File: src/rtl/vector_gates_stream.sv
// Streaming vector-gate unit: per-beat bitwise/logical/inverted results with an OR-accumulate
// mode, buffered in a 2-entry FIFO behind valid/ready handshakes on both sides.

module vgs_lane (
    input  logic       a,
    input  logic       b,
    input  logic       acc,
    input  logic [1:0] op,
    output logic       y
);
    always_comb begin
        y = 1'b0;
        case (op)
            2'd0:    y = a | b;
            2'd1:    y = a & b;
            2'd2:    y = a ^ b;
            default: y = acc | a | b;
        endcase
    end
endmodule

module vector_gates_stream #(
    parameter int WIDTH = 3
) (
    input  logic                 clk,
    input  logic                 rst_n,
    input  logic                 in_valid,
    output logic                 in_ready,
    input  logic [WIDTH-1:0]     in_a,
    input  logic [WIDTH-1:0]     in_b,
    input  logic [1:0]           in_op,
    input  logic                 in_last,
    output logic                 out_valid,
    input  logic                 out_ready,
    output logic [WIDTH-1:0]     out_bitwise,
    output logic                 out_logical,
    output logic [2*WIDTH-1:0]   out_not,
    output logic                 out_last
);
    typedef struct packed {
        logic [WIDTH-1:0]   bitwise;
        logic               logical;
        logic [2*WIDTH-1:0] nots;
        logic               last;
    } beat_t;

    beat_t            mem [2];
    beat_t            beat;
    beat_t            head;
    logic             wr_ptr, rd_ptr;
    logic [1:0]       count;
    logic [WIDTH-1:0] acc;
    logic [WIDTH-1:0] bw;
    logic             accept, pop;

    // Handshake flags come only from the registered count, never from out_ready.
    assign in_ready  = (count != 2'd2);
    assign out_valid = (count != 2'd0);
    assign accept    = in_valid & in_ready;
    assign pop       = out_valid & out_ready;

    for (genvar i = 0; i < WIDTH; i++) begin : g_lane
        vgs_lane u_lane (
            .a   (in_a[i]),
            .b   (in_b[i]),
            .acc (acc[i]),
            .op  (in_op),
            .y   (bw[i])
        );
    end

    always_comb begin
        beat         = '0;
        beat.bitwise = bw;
        beat.nots    = {~in_b, ~in_a};
        beat.last    = in_last;
        case (in_op)
            2'd0:    beat.logical = (|in_a) | (|in_b);
            2'd1:    beat.logical = (|in_a) & (|in_b);
            2'd2:    beat.logical = (|in_a) ^ (|in_b);
            default: beat.logical = |bw;
        endcase
    end

    always_ff @(posedge clk or negedge rst_n) begin
        if (!rst_n) begin
            mem[0] <= '0;
            mem[1] <= '0;
            wr_ptr <= 1'b0;
            rd_ptr <= 1'b0;
            count  <= 2'd0;
            acc    <= '0;
        end else begin
            if (accept) begin
                mem[wr_ptr] <= beat;
                wr_ptr      <= ~wr_ptr;
                if (in_op == 2'd3)
                    acc <= in_last ? '0 : (acc | in_a | in_b);
            end
            if (pop)
                rd_ptr <= ~rd_ptr;
            case ({accept, pop})
                2'b10:   count <= count + 2'd1;
                2'b01:   count <= count - 2'd1;
                default: count <= count;
            endcase
        end
    end

    assign head        = mem[rd_ptr];
    assign out_bitwise = head.bitwise;
    assign out_logical = head.logical;
    assign out_not     = head.nots;
    assign out_last    = head.last;
endmodule

File: config.mk
export PLATFORM = asap7
export DESIGN_NAME = vector_gates_stream
export DESIGN_NICKNAME = d
export VERILOG_FILES = /design/src/rtl/vector_gates_stream.sv
export SDC_FILE = /design/constraint.sdc
export NUM_CORES = 1
export LEC_CHECK = 0
export ABC_CLOCK_PERIOD_IN_PS = 210
export BUFFER_PORTS_ARGS = -buffer_cell BUFx2_ASAP7_75t_R
export CORE_MARGIN = 1
export CORE_UTILIZATION = 57
export CORNER = BC
export CTS_CLUSTER_DIAMETER = 30
export DETAILED_ROUTE_END_ITERATION = 10
export PLACE_DENSITY_LB_ADDON = 0.12
export RECOVER_POWER = 100
export REMOVE_ABC_BUFFERS = 1
export SLEW_MARGIN = 40
export SYNTH_ARGS = -nofsm -noshare
export SYNTH_HDL_FRONTEND = slang
export SYNTH_HIERARCHICAL = 1
export SYNTH_MINIMUM_KEEP_SIZE = 0
export SYNTH_SLANG_ARGS = --single-unit
File: constraint.sdc
# times in ps, capacitances in fF
create_clock -name clk -period 210 [get_ports clk]
set_clock_uncertainty 20 [all_clocks]
set_input_delay 0 -clock clk [delete_from_list [all_inputs] [get_ports clk]]
set_output_delay 0 -clock clk [all_outputs]
set_load 5 [all_outputs]
Yosys cells after proc, flatten, opt, wreduce, memory -nomap -nowiden
Cells that the tools add are included.

word-level totals
  register bits after elaboration = 29
  input bits = 13
  output and inout port bits = 13
  word-level logic and storage cells = 71

operators by class
  $add $sub $neg = 2
  $lt $le $gt $ge = 3
  eq/ne operators = 6
  mux-type cells = 12
  bitwise operators = 28
  reduce and logical (&&, ||, !) cells = 8

operator list
  cell                 number
  $mux 11              4
  $bwmux 22            1
  $pmux 1 s3           4
  $demux 11 s1         1
  $or 1x1->1           10
  $reduce_or 3->1      3
  $and 1x1->1          6
  $eq 2x2->1 const B   3
  $not 3->3            2
  $or 3x3->3           2
  $eq 2x1->1 const B   2
  $ge 2x2->1 const B   2
  $not 1->2            2
  $pmux 2 s2           1
  $reduce_bool 2->1    2
  $xor 1x1->1          4
  $mux 3               1
  $add 2x1->2 const B  1
  $logic_not 2->1      1
  $lt 2x1->1 const B   1
  $ne 2x2->1 const B   1
  $not 1->1            2
  $reduce_and 2->1     1
  $sub 2x1->2 const B  1
  $logic_and 1x1->1    1

Logic depth before layout (Yosys ltp)
Gate-level depths: netlist of run 1.

  depth in word-level cells = 6
  depth in mapped cells = 7
  mapped depth without buffers = 7

Modules after synthesis
Netlist of run 1, hierarchy kept.

by module, submodules not included
  module               instances  cells each  area each (um^2)
  vector_gates_stream  1          158         23.109
  vgs_lane             3          5           0.671

Worst setup path before layout of run 1
Ideal clock, no wire load.

  kind = register to register
  start = register count[0]
  end = register mem[4] (netlist name)
  setup time = 14.6 ps
  arrival time = 141.1 ps
  data required time = 175.4 ps
  setup slack = 34.2 ps
  cell stages (with the launch flop) = 7
  period minus slack after synthesis = 175.8 ps
  path through = DFFASRHQNx1 -> INVx4 -> OA211x2 -> BUFx6f -> BUFx12f -> NAND2x1 -> OA21x2

between the ends
  longest elaborated chain between the ends = 2

RTL lines
  item                           RTL line  RTL
  start, declared                51        logic [1:0] count;
  start signal, assigned         103       2'b10: count <= count + 2'd1;
  start signal, assigned         104       2'b01: count <= count - 2'd1;
  start signal, assigned         105       default: count <= count;
  $ne 2x2->1                     57        assign in_ready = (count != 2'd2);
  $and 1x1->1                    59        assign accept = in_valid & in_ready;
  end signal, assigned by index  95        mem[wr_ptr] <= beat;
  end, declared                  47        beat_t mem [2];

No other way between the ends.
A chain may end at the register's enable or synchronous reset.

Worst setup path after layout of run 1
  start = register count[1]
  end = register mem[1] (netlist name)

Same word-level chain as after synthesis.

==> summary.txt, run 1 <==
Status -> finished clean
Core ar. -> 42.7 µm²
M3 wire len -> 252 µm
FMAX -> 4990 MHz
DRC Markers -> 0
DP HPWL -> 323 µm
CTS Buffer Depth -> 2
Top FF cell, synth -> DFFASRHQNx1
P_int -> 698 µW
Clock transition at path regs -> 19 ps
Finished Layout Cells -> 328
Synth top area share -> 43.8%
Setup tns final -> 0 ps
H-tree depth -> 2
Starting density of the core -> 58.8%
Warning count from the yosys run -> 35
Number of global-route vias before repair -> 1,916
Multi-input combinational cell area -> 12.0 µm²
Unique masters post-synth -> 27
Worst hold path class -> in -> async
Seq cells post-synth -> 29
CP max FO -> 17
FF/Latch Area -> 11.0 µm²
Largest net degree at the start of global routing -> 30
Top cells by area in the synthesized netlist -> DFFASRHQNx1, OA21x2, NAND2x1, AND2x2, AOI211x1
Switching share of total power -> 40.6%
Clock power share -> 10.1%
Final hold vios -> 0
Most common cell after layout, fill and taps aside -> BUFx2
Netlist Area Pre-Place -> 25.1 µm²
Clk root buf -> BUFx2
Wire per inst -> 1.47 µm
Tightest slew margin relative to the limit -> 69.7%
Most frequent cells in the layout -> BUFx2, DFFASRHQNx1, TIEHIx1
Critical Path RT -> 212 ps
Max rail drop VDD -> 0.00626 V
Sequential element share of the synthesized area -> 43.8%
Slew Limit Fails -> 0
Later-pin clock latency in the skew report -> 35 ps
Layout cell share with drive strength beyond 1 -> 47.9%
Antenna Nets Post-Route -> 0
Avg Cell Area, Syn -> 0.145 µm²
Antenna diodes -> 0
Starting DRT DRC Count -> 18
Routability congestion estimate -> 0.490
Total track usage -> 8.57%
Post-layout minimum cycle time -> 200 ps
CTS Buf Count -> 5
CTS tree -> done
Vias -> 1,947
Area grow syn2layout -> 31.5%
GRT overflow -> 0
Startpoint class of the critical path -> register
Tcrit/Tclk final -> 95.4%
Leakage -> 0.0167 µW
Post-synthesis cell count -> 173
Clk sinks -> 29
Sequential power share -> 36.1%
RSZ-0062 raised after global routing -> false
Yosys top cell by area -> DFFASRHQNx1
DR pass1 iterations -> 2
First-pass GRT wire length -> 841 µm
I/O Buffers -> 25
Layout net count -> 292
Die width -> 8.64 µm
Combinational share of power -> 53.8%
Wl on M2 -> 170 µm
Placed cell count -> 268
Routed wire length -> 483 µm
Rows -> 24
Slew @ Worst Pin -> 96.9 ps
Die area -> 74.6 µm²
Power per cell area -> 35,600 nW/µm²
Filler Cell Count -> 223
Setup CP Type -> reg -> reg
Number of setup violations in the final report -> 0
P_sw -> 478 µW
WL M4 -> 42 µm
Post-CTS resize count -> 0
Arrival time worst endpoint -> 203 ps
Max_cap viols -> 0
Boundary pin count -> 26
Nature of the critical path endpoint -> register
Async SR Flop Fraction -> 100%
Number of vias per cell -> 5.94
Die height -> 8.64 µm
## synth_stat cells, types with 4 or more instances
cell and number:
AND2x2 13, AO21x1 9, AOI211x1 6, AOI21x1 9, BUFx6f 4, DFFASRHQNx1 29, INVx1 17, INVx2 4
NAND2x1 22, NOR2x1 4, OA21x2 21, OAI21x1 5, OR3x1 4
## power by group through the flow
stage | logic, µW | registers (µW) | clock network [µW]
3_5_place_dp | 591 | 431 | 0
5_1_grt | 660 | 430 | 125
6_report | 633 | 424 | 119
4_1_cts | 637 | 425 | 119
3_3_place_gp | 583 | 428 | 0
2_1_floorplan | 439 | 449 | 0
## what timing repair did
item                      CTS  global route
hold endpoints to repair   58             0
setup buffers               0             0
hold buffers               52             0
## cell type report
cell class | count | share of cell area [%]
multi-input cells | 113 | 36.2
flip-flops and latches | 29 | 33.3
repair buffers | 79 | 17.4
well taps | 48 | 4.24
tie cells | 29 | 3.84
inverters | 22 | 3.22
clock buffers | 8 | 1.77
## flip-flops by register name (all words and copies together), names as in the netlist
register	count
acc	3
count	2
mem	22
rd_ptr	1
wr_ptr	1
## cells by family after synthesis
kind of cell,Yosys count,share of synthesized area (%)
buf+inv,30,8.47
other cells,1,0.174
flops,29,43.8
compound gates,55,24.9
xor+xnor,3,1.97
simple gates,55,20.7
## through the flow
stage / cell area, µm² / util [%] / power, µW / hold slack [ps] / worst slack [ps]
2_1_floorplan: 25.3 / - / 888 / -36.9 / 36.3
3_3_place_gp: 28.7 / 67.2 / 1010 / -9.36 / 31.1
3_5_place_dp: 28.7 / 67.2 / 1020 / -9.54 / 27.6
4_1_cts: 33.1 / 77.4 / 1180 / 1.29 / 13.4
5_1_grt: 33.0 / 77.4 / 1210 / 1.66 / 5.03
6_report: 33.0 / 77.4 / 1180 / 1.36 / 9.58
## layer usage
layer  GRT usage [%]  vias to the layer above  part of all wire [%]
M7                 0                        -                     0
M6                 0                        0                     0
M5              2.85                        0                   3.5
M4              2.89                       20                   8.7
M3              17.9                      100                    52
M2              18.0                     1076                    35
M1                 -                      751                     -
## path summary, 6_finish.rpt
kind	startpoint	cells past startpoint	slack, ps	end
max in group asynchronous	rst_n	5	143	mem[1]
hold / removal	rst_n	5	1	mem[19]
hold reg to reg	mem[7]	1	19	mem[7]
setup / recovery	count[1]	4	10	mem[1]
min in group clk	in_op[0]	5	2	mem[7]
setup reg to reg	count[1]	4	10	mem[1]
## critical path, stage by stage (launching register included)
cell	delay, ps
DFFASRHQNx1	64
OA211x2	54
NAND2x1	16
BUFx2	16
OA21x2	16
(Power assumes the default switching activity.)
==> run 2: changes to the inputs <==
--- a/config.mk
+++ b/config.mk
@@ -18,6 +18,4 @@
 export SLEW_MARGIN = 40
 export SYNTH_ARGS = -nofsm -noshare
 export SYNTH_HDL_FRONTEND = slang
-export SYNTH_HIERARCHICAL = 1
-export SYNTH_MINIMUM_KEEP_SIZE = 0
 export SYNTH_SLANG_ARGS = --single-unit
==> summary.txt, run 2 <==
CTS Buf Count -> 5 (unchanged)
Boundary pin count -> 26 (unchanged)
H-tree depth -> 2 (unchanged)
Async SR Flop Fraction -> 100% (unchanged)
Slew @ Worst Pin -> 94.9 ps (was 96.9 ps)
Biggest register -> mem (unchanged)
Filler Cell Count -> 244 (was 223)
Rows -> 24 (unchanged)
Critical Path RT -> 190 ps (was 212 ps)
First-pass GRT wire length -> 816 µm (was 841 µm)
Total track usage -> 8.41% (was 8.57%)
Adder-Cell Fraction of Synth Area -> 0% (unchanged)
Number of vias per cell -> 5.87 (was 5.94)
Sequential element share of the synthesized area -> 43.8% (about the same)
Post-synthesis simple-gate area fraction -> 20.3% (was 20.7%)
Post-synthesis cell count -> 177 (was 173)
Antenna diodes -> 0 (unchanged)
RSZ-0062 raised after global routing -> false (unchanged)
Avg Cell Area, Syn -> 0.142 µm² (was 0.145 µm²)
Nature of the critical path endpoint -> output pin (was register)
Power per cell area -> 36,200 nW/µm² (was 35,600 nW/µm²)
CTS tree -> done (unchanged)
Largest net degree at the start of global routing -> 30 (unchanged)
Wire per inst -> 1.47 µm (about the same)
DP HPWL -> 328 µm (was 323 µm)
Synth top area share -> 43.8% (about the same)
Postcts setup bufs -> 0 (unchanged)
Cell with the most instances after synthesis -> DFFASRHQNx1 (unchanged)
WL M4 -> 36 µm (was 42 µm)
Setup CP Type -> reg -> out (was reg -> reg)
Area grow syn2layout -> 30.0% (was 31.5%)
Post-layout minimum cycle time -> 203 ps (was 200 ps)
Clock transition at path regs -> 20 ps (was 19 ps)
Yosys top cell by area -> DFFASRHQNx1 (unchanged)
Starting DRT DRC Count -> 30 (was 18)
Xor/xnor share of the synthesized area -> 1.28% (was 1.97%)
Max FFs per register -> 22 (unchanged)
Later-pin clock latency in the skew report -> 35 ps (about the same)
Startpoint class of the critical path -> register (unchanged)
CTS Buffer Depth -> 2 (unchanged)
Layout net count -> 292 (unchanged)
Status -> finished clean (unchanged)
Layout cell share with drive strength beyond 1 -> 46.6% (was 47.9%)
Post-CTS resize count -> 0 (unchanged)
Complex-gate fraction of the synthesized area -> 25.4% (was 24.9%)
Largest regs -> mem: 22 flops, acc: 3 flops, count: 2 flops (unchanged)
Clk root buf -> BUFx2 (unchanged)
Worst Reg-to-Reg Cells -> 6 (was 4)
Critical Path Start -> rd_ptr (was count[1])
Top cells by area in the synthesized netlist -> DFFASRHQNx1, OA21x2, NAND2x1, AO21x1, AOI21x1 (was DFFASRHQNx1, OA21x2, NAND2x1, AND2x2, AOI211x1)
Routability congestion estimate -> 0.487 (was 0.490)
FMAX -> 4930 MHz (was 4990 MHz)
Routed wire length -> 482 µm (was 483 µm)
Number of setup violations in the final report -> 0 (unchanged)
Slew Limit Fails -> 0 (unchanged)
Tightest slew margin relative to the limit -> 70.4% (was 69.7%)
Netlist Area Pre-Place -> 25.1 µm² (about the same)
Most frequent cells in the layout -> BUFx2, DFFASRHQNx1, TIEHIx1 (unchanged)
GRT overflow -> 0 (unchanged)
Wl on M2 -> 179 µm (was 170 µm)
Hold_buf cts -> 47 (was 52)
Setup tns final -> 0 ps (unchanged)
Top post-synthesis cells by count -> DFFASRHQNx1, NAND2x1, OA21x2 (unchanged)
Max_cap viols -> 0 (unchanged)
Main combinational cell family by area after synthesis -> compound AO/OA/AOI/OAI gates (unchanged)
DRC Markers -> 0 (unchanged)
Starting density of the core -> 58.8% (about the same)
I/O Buffers -> 25 (unchanged)
Warning count from the yosys run -> 1 (was 35)
FF-to-FF setup slack -> 13 ps (was 10 ps)
Clk sinks -> 29 (unchanged)
Seq cells post-synth -> 29 (unchanged)
Die width -> 8.63 µm (was 8.64 µm)
Worst flop-to-flop path startpoint -> count[0] (was count[1])
Hold WS -> 3.33 ps (was 1.36 ps)
Worst hold path class -> in -> async (unchanged)
Final hold vios -> 0 (unchanged)
DR pass1 iterations -> 3 (was 2)
Most common cell after layout, fill and taps aside -> BUFx2 (unchanged)
Unique masters post-synth -> 28 (was 27)
Core ar. -> 42.7 µm² (unchanged)
M3 wire len -> 251 µm (was 252 µm)
Arrival time worst endpoint -> 183 ps (was 203 ps)
Die height -> 8.63 µm (was 8.64 µm)
Vias -> 1,918 (was 1,947)
CP max FO -> 20 (was 17)
Number of global-route vias before repair -> 1,899 (was 1,916)
Die area -> 74.5 µm² (was 74.6 µm²)
Antenna Nets Post-Route -> 0 (unchanged)
Top FF cell, synth -> DFFASRHQNx1 (unchanged)
Tcrit/Tclk final -> 96.7% (was 95.4%)
Max rail drop VDD -> 0.00619 V (was 0.00626 V)
Leakage -> 0.0164 µW (was 0.0167 µW)
run 2: final timing paths:
path	end
max in group asynchronous	count[1]
min in group clk	mem[21]
min reg2reg	mem[13]
max	out_bitwise[2]
min	mem[12]
max reg2reg	mem[6]
run 2: per-layer routing:
| layer | up-vias | track usage, % | share of wire, % |
|---|---|---|---|
| M7 | - | 0 | 0 |
| M6 | 0 | 0 | 0 |
| M5 | 0 | 2.62 | 2.9 |
| M4 | 20 | 2.34 | 7.5 |
| M3 | 100 | 18.4 | 52 |
| M2 | 1045 | 17.3 | 37 |
| M1 | 753 | - | - |
run 2: power by group:
part	leakage [µW]	total, µW	switching, µW	internal [µW]
clock network	0.000413	127	67.4	59.3
logic	0.0125	646	349	296
registers	0.00347	408	61.7	347
total	0.0164	1180	479	702
run 2: per-stage QoR:
| stage | area (µm²) | utilization, % | power [µW] | cells | setup slack (ps) |
|---|---|---|---|---|---|
| after global routing | 32.6 | 76.4 | 1220 | 327 | 1.49 |
| after detailed placement | 28.7 | 67.2 | 1030 | 273 | 23.6 |
| after CTS | 32.7 | 76.6 | 1190 | 327 | 7.61 |
| final | 32.6 | 76.4 | 1180 | 327 | 6.96 |
| after floorplan | 25.0 | - | 889 | 195 | 17.2 |
| after global placement | 28.7 | 67.2 | 1020 | 273 | 26.1 |
run 2: critical path, cell delays in order (launching register included):
cell and delay [ps]:
DFFASRHQNx1 54, BUFx3 34, NAND2x1 17, OA21x2 17, BUFx2 19
run 2: layout make-up:
cell class	count	area (µm²)	share of cell area, %
tie cells	29	1.27	3.89
well taps	48	1.40	4.29
repair buffers	77	5.66	17.3
multi-input cells	116	11.7	35.9
flip-flops and latches	29	11.0	33.7
inverters	21	0.977	2.99
clock buffers	7	0.612	1.88
run 2: cell families after synthesis:
logic type / count (synthesis)
flops: 29
xor+xnor: 2
simple gates: 56
buf+inv: 31
compound gates: 58
other cells: 1
